### src/rtl/pe_accum64.sv
// Streaming signed burst accumulator: sums LEN sign-extended operands into 64 bits.
// Define PE_ACCUM_SAT_EN to saturate on signed overflow instead of wrapping.

module adder64 (
  input  logic [63:0] i_a,
  input  logic [63:0] i_b,
  input  logic        i_cin,
  output logic [63:0] o_sum,
  output logic        o_cout
);
  logic [63:0] w_g, w_p;
  logic [64:0] w_c;

  assign w_g    = i_a & i_b;
  assign w_p    = i_a ^ i_b;
  assign w_c[0] = i_cin;

  // 4-bit lookahead groups; group carries ripple between groups
  for (genvar k = 0; k < 16; k++) begin : g_grp
    localparam int B = 4 * k;
    assign w_c[B+1] = w_g[B] | (w_p[B] & w_c[B]);
    assign w_c[B+2] = w_g[B+1] | (w_p[B+1] & w_g[B]) | (w_p[B+1] & w_p[B] & w_c[B]);
    assign w_c[B+3] = w_g[B+2] | (w_p[B+2] & w_g[B+1]) | (w_p[B+2] & w_p[B+1] & w_g[B])
                    | (w_p[B+2] & w_p[B+1] & w_p[B] & w_c[B]);
    assign w_c[B+4] = w_g[B+3] | (w_p[B+3] & w_g[B+2]) | (w_p[B+3] & w_p[B+2] & w_g[B+1])
                    | (w_p[B+3] & w_p[B+2] & w_p[B+1] & w_g[B])
                    | (w_p[B+3] & w_p[B+2] & w_p[B+1] & w_p[B] & w_c[B]);
  end

  assign o_sum  = w_p ^ w_c[63:0];
  assign o_cout = w_c[64];
endmodule

module pe_accum64 #(
  parameter int DATA_W = 32,
  parameter int CNT_W  = 8
) (
  input  logic              clk,
  input  logic              rst,
  input  logic              start,
  input  logic [CNT_W-1:0]  len,
  input  logic              in_valid,
  input  logic [DATA_W-1:0] in_data,
  output logic              in_ready,
  output logic              out_valid,
  output logic [63:0]       out_sum,
  output logic              out_ovf,
  input  logic              out_ready,
  output logic              busy
);
  typedef enum logic [1:0] {
    S_IDLE  = 2'd0,
    S_ACCUM = 2'd1,
    S_DONE  = 2'd2
  } state_t;

  state_t           r_state, w_next;
  logic [63:0]      r_acc;
  logic [CNT_W-1:0] r_cnt;
  logic             r_ovf;

  logic [63:0] w_ext, w_sum, w_acc_nxt;
  logic        w_cout_unused, w_beat, w_ovf_beat;

  if (DATA_W < 64) begin : g_sext
    assign w_ext = {{(64-DATA_W){in_data[DATA_W-1]}}, in_data};
  end else begin : g_noext
    assign w_ext = in_data[63:0];
  end

  adder64 u_add (
    .i_a   (r_acc),
    .i_b   (w_ext),
    .i_cin (1'b0),
    .o_sum (w_sum),
    .o_cout(w_cout_unused)
  );

  assign w_beat     = (r_state == S_ACCUM) && in_valid;
  // same-sign operands producing a different-sign result
  assign w_ovf_beat = (r_acc[63] == w_ext[63]) && (w_sum[63] != r_acc[63]);

`ifdef PE_ACCUM_SAT_EN
  assign w_acc_nxt = !w_ovf_beat ? w_sum :
                     (r_acc[63] ? 64'h8000_0000_0000_0000 : 64'h7FFF_FFFF_FFFF_FFFF);
`else
  assign w_acc_nxt = w_sum;
`endif

  always_comb begin
    w_next    = r_state;
    in_ready  = 1'b0;
    out_valid = 1'b0;
    case (r_state)
      S_IDLE:  if (start) w_next = (len == '0) ? S_DONE : S_ACCUM;
      S_ACCUM: begin
        in_ready = 1'b1;
        if (in_valid && r_cnt == CNT_W'(1)) w_next = S_DONE;
      end
      S_DONE: begin
        out_valid = 1'b1;
        if (out_ready) w_next = S_IDLE;
      end
      default: w_next = S_IDLE;
    endcase
  end

  always_ff @(posedge clk) begin
    if (rst) begin
      r_state <= S_IDLE;
      r_acc   <= '0;
      r_cnt   <= '0;
      r_ovf   <= 1'b0;
    end else begin
      r_state <= w_next;
      if (r_state == S_IDLE && start) begin
        r_acc <= '0;
        r_ovf <= 1'b0;
        r_cnt <= len;
      end else if (w_beat) begin
        r_acc <= w_acc_nxt;
        r_cnt <= r_cnt - CNT_W'(1);
        r_ovf <= r_ovf | w_ovf_beat;
      end
    end
  end

  assign out_sum = r_acc;
  assign out_ovf = r_ovf;
  assign busy    = (r_state != S_IDLE);
endmodule
### config.mk
export PLATFORM = asap7
export DESIGN_NAME = pe_accum64
export DESIGN_NICKNAME = d
export VERILOG_FILES = /design/src/rtl/pe_accum64.sv
export SDC_FILE = /design/constraint.sdc
export NUM_CORES = 1
export LEC_CHECK = 0
export ABC_AREA = 1
export BUFFER_PORTS_ARGS = -buffer_cell BUFx4_ASAP7_75t_R
export CAP_MARGIN = 15
export CORE_UTILIZATION = 40
export CORNER = TC
export DETAILED_ROUTE_END_ITERATION = 16
export HOLD_SLACK_MARGIN = 10.0
export MAX_ROUTING_LAYER = M5
export PLACE_DENSITY = 0.6
export SYNTH_ARGS = -nofsm -noshare
export SYNTH_HDL_FRONTEND = slang
export SYNTH_SLANG_ARGS = --single-unit
### constraint.sdc
# times in ps, capacitances in fF
create_clock -name clk -period 1035 [get_ports clk]
set_input_delay 0 -clock clk [delete_from_list [all_inputs] [get_ports clk]]
set_output_delay 0 -clock clk [all_outputs]
set_load 5 [all_outputs]
# After elaboration in Yosys (flattened, before gate mapping)
# Cells that the tools add are included.
# op_classes
add_sub_neg,1
eq_ne,8
muxes,9
n_reduce_logical,10
bitwise_logic,398
# op_table
op,count
$and 1x1->1,242
$or 1x1->1,153
$xor 64x64->64,2
$and 63x63->63,1
$mux 8,2
$eq 8x1->1 const B,1
$logic_not 8->1,1
$mux 2,4
$sub 8x1->8 const B,1
$pmux 2 s3,1
$logic_and 1x1->1,4
$ne 2x2->1 const B,2
$reduce_bool 2->1,2
$reduce_and 3->1,1
$eq 2x1->1 const B,1
$eq 2x2->1 const B,1
$logic_not 2->1,1
$mux 1,2
$ne 2x1->1 const B,1
$reduce_or 2->1,1
$eq 1x1->1,1
$ne 1x1->1,1
# word_totals
output_inout_bits,68
elab_cells,430
input_bits,45
reg_bits,75

# Longest topological paths before layout
# Gate-level depths: netlist of run 1.
# logic_depth
depth_word,39
depth_mapped,27
mapped_depth_nobuf,27

# Hierarchy
# A second synthesis of run 1 with hierarchy kept.
# hier_totals
hier_cells,871
hier_area_um2,98.882
# by_module_without_submodules
module,cells_per_inst,seq_area_each_um2,n_inst,area_each_um2
pe_accum64,382,21.870,1,49.762
adder64,489,0.000,1,49.120

# Worst setup path before layout of run 1
# No wires, ideal clock.
# synth_path
path_type,reg-to-reg
startpoint,register r_acc[1] (netlist: out_sum[1])
endpoint,register r_acc[62] (netlist: out_sum[62])
path_stages_with_launch,26
synth_period_minus_slack_ps,618.6
setup_slack_ps,416.4
arrival_time_ps,598.3
cell_sequence,DFFHQNx1 INVx1 FAx1 INVx1 AOI22x1 AO21x1 NOR2x1 OAI21x1 AOI21x1 OAI21x1 AOI21x1 OAI21x1 AOI21x1 OAI21x1 AOI21x1 OAI21x1 AOI21x1 OAI21x1 AOI21x1 OAI21x1 NAND2x1 FAx1 FAx1 XOR2x2 AO21x1 AND3x1
# synth_between
elab_chain_cells,35
elab_cells_between_ends,38
classes_between,38 x bitwise
# synth_lines
item,line,source
from (decl),58,logic [63:0] r_acc;
from (signal assigned),121,r_acc <= w_acc_nxt;
$and 63x63->63 or $xor 64x64->64 (tied branches),"14, 15",
"$and 1x1->1, on equally long branches","25, 26",
$or 1x1->1 or $and 1x1->1 (tied branches),"25, 26",
$or 1x1->1 (*),26,| (w_p[B+3] & w_p[B+2] & w_p[B+1] & w_g[B])
$and 1x1->1 (*),27,| (w_p[B+3] & w_p[B+2] & w_p[B+1] & w_p[B] & w_c[B]);
$or 1x1->1 (*),27,
$and 1x1->1 (*),27,
$or 1x1->1 (*),27,
(+19 left out),--,
$or 1x1->1 (*),27,
$and 1x1->1 (*),27,
$or 1x1->1 (*),27,
$and 1x1->1 (*),27,
$or 1x1->1 (*),27,
$and 1x1->1 (*),22,assign w_c[B+2] = w_g[B+1] | (w_p[B+1] & w_g[B]) | (w_p[B+1] & w_p[B] & w_c[B]);
$or 1x1->1 (*),22,
$xor 64x64->64 (*),30,assign o_sum = w_p ^ w_c[63:0];
# Mark *: on every way between the ends. The rest lies on a longest branch, timed or not.
# A chain may end at the register's enable or synchronous reset.

# Worst setup path after layout of run 1
# layout_path
startpoint,register r_acc[0] (netlist: out_sum[0])
endpoint,register r_acc[62] (netlist: out_sum[62])
# layout_between
elab_chain_cells,34
# layout_lines
item,line,source
$and 63x63->63,14,assign w_g = i_a & i_b;
$and 1x1->1,26,
$or 1x1->1,26,
$and 1x1->1,27,
$or 1x1->1,27,
$and 1x1->1,27,
$or 1x1->1,27,
$and 1x1->1,27,
(+18 left out),--,
$or 1x1->1,27,
$and 1x1->1,27,
$or 1x1->1,27,
$and 1x1->1,27,
$or 1x1->1,27,
$and 1x1->1,22,
$or 1x1->1,22,
$xor 64x64->64,30,
# No other way between the ends.

==> impl_metrics.json, run 1 <==
{
  "status": "finished clean",
  "track_usage_pct": 10.8,
  "cellPowerDensity_nw_per_um2": 2740,
  "synthCells": 729,
  "worst_slack_ps": 397,
  "fmax_mhz": 1570,
  "core-area_um2": 209,
  "end_kind": "register",
  "die-height_um": 16.6,
  "fill_cells": 1116,
  "synth_cell_types": 34,
  "pin_count": 113,
  "final_nets": 984,
  "slew_headroom_pct": 27.8,
  "cts_tree": "done",
  "synth_xor_area_share_pct": 13.5,
  "cts-buffers-inserted": 9,
  "cts-root-buf": "BUFx4",
  "clk_pin_slew_worst_paths_ps": 25,
  "post_cts_resized": 0,
  "worstPathMaxFanout": 3,
  "synth_compound_area_share_pct": 25.5,
  "synth-simple-area-share_pct": 16.5,
  "r2r-end": "out_sum[62]",
  "worstRegToRegCells": 26,
  "ys_warn_count": 1,
  "grt_overflow_total": 0,
  "preCtsSetupSlack_ps": 396,
  "dr.pass1.iters": 4,
  "fin_crit_sh_pct": 61.6,
  "syn_nets": 804,
  "period_needed_ps": 638,
  "synth_comb_area_leader": "compound AO/OA/AOI/OAI gates",
  "reg2reg_slack_ps": 397,
  "hold_depth": 5,
  "cts_buffer_depth": 2,
  "grt_pass1_wl_um": 3030,
  "finalSetupViolCount": 0,
  "grt_max_degree": 66,
  "finalWirelength_um": 1830,
  "hold_slack_ps": 13.0,
  "worstPathRequired_ps": 1096,
  "ant_nets": 0,
  "place.port_buffers": 112,
  "post_drt_wl_per_cell_um": 1.80,
  "layout-drive-gt1-share_pct": 46.6,
  "clock-sinks": 75,
  "rows": 53,
  "dieArea_um2": 277,
  "clkLatencyLatePin_ps": 65,
  "die_w_um": 16.6,
  "min_path_type": "input pin to register",
  "num_vias": 6536,
  "drtIter0Drc": 114,
  "syn_to_final_growth_pct": 23.8,
  "diodes": 0,
  "maxSlewViolCount": 0,
  "worstMarginPinSlew_ps": 231,
  "drc_errors": 0,
  "htreeDepth": 3,
  "synthAdderAreaFrac_pct": 8.66,
  "dp_hpwl_um": 1320,
  "crit_path_start_kind": "register",
  "hold_viol": 0,
  "syn_avg_cell_area_um2": 0.118,
  "ir_drop_mv": 0.789,
  "leakagePower_nw": 101,
  "skew_ps": 5.17,
  "worstPathArrival_ps": 699,
  "ys_seq_area_share_pct": 25.5,
  "crit_type": "register to register",
  "crit_path_end": "out_sum[62]",
  "grt_pass1_vias": 6536,
  "drv_cap": 0,
  "worst_setup_path_startpoint": "out_sum[0]",
  "rsz0062_at_grt": "no",
  "synth_seq_cells": 75,
  "fin_tns_setup_ps": 0,
  "start_util_pct": 41.1,
  "syn-cell-area_um2": 85.8,
  "rr_startpoint": "out_sum[0]",
  "gp_congestion": 0.621,
  "avgViaCountPerCell": 6.42
}
[cells in the final DEF (no fill, tap or decap), types with 2 or more instances in the layout]
cell type	instances
INVx1	136
BUFx4	121
OA21x2	89
BUFx2	84
DFFHQNx1	75
AO21x1	54
XNOR2x2	36
NOR2x1	35
NAND2x1	32
XOR2x2	32
AOI21x1	32
FAx1	30
AND3x1	24
OR3x1	23
AND2x2	18
OAI21x1	18
INVx2	14
MAJx2	10
OA211x2	8
AND4x1	5
AO221x1	4
OR4x1	4
BUFx3	4
NOR2x2	3
NAND3x1	3
XOR2x1	2
NOR3x1	2
OR2x2	2
XNOR2x1	2
[kinds of logic (layout without fill, tap and decap cells)]
| group | count (synthesis) | count (layout) |
|---|---|---|
| AO/OA/AOI/OAI | 210 | 210 |
| XOR/XNOR | 72 | 72 |
| adder cells (fa/ha/maj) | 40 | 40 |
| buffers and inverters | 179 | 362 |
| flip-flops | 75 | 75 |
| AND/OR/NAND/NOR | 153 | 153 |
[flip-flops by register name, indices dropped and copies added (netlist names)]
signal / cells
out_sum: 64
r_cnt: 8
r_state: 2
out_ovf: 1
[power breakdown]
group / total (mW) / switching [mW] / internal, mW
registers: 0.105 / 0.00767 / 0.0969
clock network: 0.0594 / 0.0301 / 0.0293
logic: 0.127 / 0.0640 / 0.0627
total: 0.291 / 0.102 / 0.189
[layer usage]
layer | vias to the layer above | wire length (um) | global-route usage (%)
M1 | 2618 | - | -
M2 | 3561 | 745 | 18.1
M3 | 281 | 898 | 17.0
M4 | 76 | 113 | 2.02
M5 | 0 | 76 | 3.21
M6 | 0 | 0 | -
M7 | - | 0 | -
[how the worst min path moves through the flow]
stage	to	slack [ps]	from
after CTS	out_sum[26]	10	in_data[26]
after detailed placement	r_state[1]	25	rst
after global routing	out_sum[11]	10	in_data[11]
final	out_sum[20]	13	in_data[20]
after floorplan	out_sum[12]	17	in_data[12]
after global placement	r_cnt[6]	25	rst
[critical path: stages (launching register included)]
cell      delay, ps
DFFHQNx1         63
NOR2x1           21
FAx1             41
INVx1            19
AOI22x1          17
AO21x1           24
NOR2x1           18
OAI21x1          21
AOI21x1          16
OAI21x1          20
AOI21x1          17
OAI21x1          21
AOI21x1          17
OAI21x1          21
AOI21x1          18
OAI21x1          19
AOI21x1          16
OAI21x1          20
AOI21x1          20
OAI21x1          25
NAND2x1          16
FAx1             31
FAx1             31
XOR2x2           44
INVx1             9
OR3x1            29
AND3x1           17
[cell type report]
cell class                 instances  area [um2]  share of cell area, %
tap                              106        3.09                   2.91
sequential                        75        21.9                   20.6
timing repair buffer             198        17.8                   16.7
inverter                         150        6.77                   6.36
clock buffer                      13        1.62                   1.52
clock inverter                     1      0.0729                 0.0686
multi-input combinational        475        55.1                   51.9
[through the flow]
| stage | instances | power, mW | util, % | area [um2] |
|---|---|---|---|---|
| 2_1_floorplan | 729 | 0.205 | - | 85.8 |
| 3_3_place_gp | 922 | 0.227 | 47.3 | 98.6 |
| 3_5_place_dp | 922 | 0.228 | 47.3 | 98.6 |
| 4_1_cts | 1016 | 0.293 | 50.9 | 106 |
| 5_1_grt | 1018 | 0.301 | 50.9 | 106 |
| 6_report | 1018 | 0.291 | 50.9 | 106 |
[synth_stat cells, drive strengths merged]
cell | instances | area share (%)
AO221 | 4 | 0.68
MAJ | 10 | 1.5
DFFHQN | 75 | 25
INV | 150 | 7.9
FA | 30 | 7.1
XNOR2 | 38 | 7.1
NAND2 | 33 | 3.4
XOR2 | 34 | 6.4
NOR3 | 2 | 0.37
BUF | 29 | 2.5
AOI22 | 1 | 0.17
OAI21 | 18 | 2.4
NOR2 | 38 | 4.1
OR2 | 2 | 0.20
AO22 | 1 | 0.15
AO21 | 54 | 5.5
OR4 | 4 | 0.48
AO32 | 1 | 0.14
AND3 | 24 | 2.4
AOI211 | 1 | 0.20
OR3 | 23 | 2.3
AND2 | 18 | 1.8
AOI21 | 32 | 4.3
NAND3 | 3 | 0.56
OA211 | 8 | 1.1
OA21 | 89 | 11
AND4 | 5 | 0.59
AND5 | 1 | 0.14
AOI221 | 1 | 0.24
[what timing repair did]
item / 4_1_cts / 5_1_grt
endpoints found under the hold margin: 42 / 2
hold buffers: 80 / 2
setup buffers: 0 / 0
(Power assumes the default switching activity.)
==> run 2, diff against run 1 <==
- PLACE_DENSITY: 0.6 -> 0.62
- clock period: 1035 -> 520 ps (I/O delays scaled with it)
==> run 2 against run 1 <==
  * The flow now finishes with violations (negative setup slack)
  * Die area unchanged
  * Worst setup slack got worse by 470 ps
  * Register-to-register slack worse by 470 ps
  * Final area increased by 4.2%
  * Critical endpoint unchanged
  * Largest cell class unchanged
  * Largest power group unchanged
  * Highest routed layer unchanged
==> impl_metrics.json, run 2 (synthesis results as in run 1) <==
{
  "htreeDepth": 3,
  "fin_tns_setup_ps": -172,
  "pin_count": 113,
  "final_nets": 1032,
  "worstMarginPinSlew_ps": 210,
  "status": "finished, violations left",
  "gp_congestion": 0.628,
  "drtIter0Drc": 113,
  "most-common-layout-cells": "INVx1 (135), BUFx4 (121), OA21x2 (89)",
  "preCtsSetupSlack_ps": -81.8,
  "die_w_um": 16.6,
  "fill_cells": 1110,
  "die-height_um": 16.6,
  "diodes": 0,
  "final_common_cell": "INVx1",
  "multi_input_area_um2": 55.1,
  "finalWirelength_um": 1900,
  "end_kind": "register",
  "clkLatencyLatePin_ps": 64,
  "clk_pin_slew_worst_paths_ps": 25,
  "worstPathRequired_ps": 580,
  "grt_pass1_vias": 6957,
  "layout-drive-gt1-share_pct": 49.5,
  "post_drt_wl_per_cell_um": 1.78,
  "cts_buffer_depth": 2,
  "clock-sinks": 75,
  "slew_headroom_pct": 34.4,
  "fmax_mhz": 1680,
  "hold_viol": 0,
  "core-area_um2": 209,
  "ir_drop_mv": 1.59,
  "avgViaCountPerCell": 6.43,
  "maxSlewViolCount": 0,
  "skew_ps": 4.67,
  "cts-root-buf": "BUFx4",
  "drc_errors": 0,
  "fin_crit_sh_pct": 115,
  "rsz0062_at_grt": "yes",
  "largest_reg_flops": 64,
  "min_path_type": "input pin to register",
  "cts-buffers-inserted": 9,
  "syn_to_final_growth_pct": 29.1,
  "ant_nets": 0,
  "finalSetupViolCount": 10,
  "cts_tree": "done",
  "worst_slack_ps": -75.8,
  "dieArea_um2": 277,
  "track_usage_pct": 11.1,
  "dr.pass1.iters": 4,
  "grt_pass1_wl_um": 3170,
  "leakagePower_nw": 110,
  "worstPathArrival_ps": 656,
  "place.port_buffers": 112,
  "period_needed_ps": 596,
  "worstPathMaxFanout": 3,
  "drv_cap": 0,
  "crit_path_start_kind": "register",
  "crit_type": "register to register",
  "regArea_um2": 21.9,
  "violations": "negative setup slack",
  "cellPowerDensity_nw_per_um2": 5340,
  "grt_overflow_total": 0,
  "num_vias": 6868,
  "dp_hpwl_um": 1390,
  "rows": 53,
  "grt_max_degree": 65,
  "start_util_pct": 41.1
}
-- run 2: per-layer routing --
layer / vias up / track usage, % / wire [um]
M5: 0 / 2.45 / 58
M7: - / - / 0
M3: 321 / 18.1 / 976
M2: 3753 / 18.5 / 738
M4: 77 / 2.14 / 125
M1: 2717 / - / -
M6: 0 / - / 0
-- run 2: repair_timing --
action                                  CTS  global route
hold buffers                             75             1
endpoints found under the setup margin   10            15
setup buffers                             4             5
resized for setup                         0             0
pin swaps                                 9             7
endpoints found under the hold margin    39             1
-- run 2: critical path, cell delays in order (launching register included) --
cell and delay [ps]:
DFFHQNx1 60, NOR2x1 18, FAx1 35, INVx1 18, AOI22x1 17, AO21x1 24
NOR2x1 18, OAI21x1 21, AOI21x1 16, OAI21x1 18, AOI21x1 15, OAI21x1 19
AOI21x1 16, OAI21x1 19, AOI21x1 16, OAI21x1 18, AOI21x1 16, OAI21x1 19
AOI21x1 15, OAI21x1 18, NAND2x1 14, FAx1 33, FAx1 28, XOR2x2 42
INVx1 9, OR3x1 29, AND3x1 17
-- run 2: cell type report --
type                    instances  area share, %
clock buffers                  16           1.61
multi-input cells             475           49.7
inverters                     150           6.12
repair buffers                246           20.0
flip-flops and latches         75           19.7
well taps                     106           2.79
-- run 2: path summary, 6_finish.rpt --
path / start / to / slack, ps / depth (start not counted)
min reg2reg: out_ovf / out_ovf / 54 / 1
max reg2reg: out_sum[0] / out_sum[62] / -76 / 26
min: in_data[5] / out_sum[5] / 15 / 5
max: out_sum[0] / out_sum[62] / -76 / 26
-- run 2: where the power goes --
| group | switching, mW | leakage, nW | internal (mW) |
|---|---|---|---|
| clock | 0.0607 | 2.17 | 0.0597 |
| sequential | 0.0145 | 16.6 | 0.193 |
| combinational | 0.131 | 91.2 | 0.133 |
| total | 0.206 | 110 | 0.385 |
-- run 2: per-stage QoR --
step | hold WS (ps) | utilization [%] | std cells | instance area, um2 | power [mW]
6_report | 14.7 | 53.1 | 1068 | 111 | 0.592
5_1_grt | 10.5 | 53.1 | 1068 | 111 | 0.612
4_1_cts | 11.7 | 52.9 | 1062 | 110 | 0.594
3_5_place_dp | 25.2 | 49.3 | 969 | 103 | 0.466
3_3_place_gp | 25.4 | 49.3 | 969 | 103 | 0.463
2_1_floorplan | 16.9 | - | 729 | 85.9 | 0.408
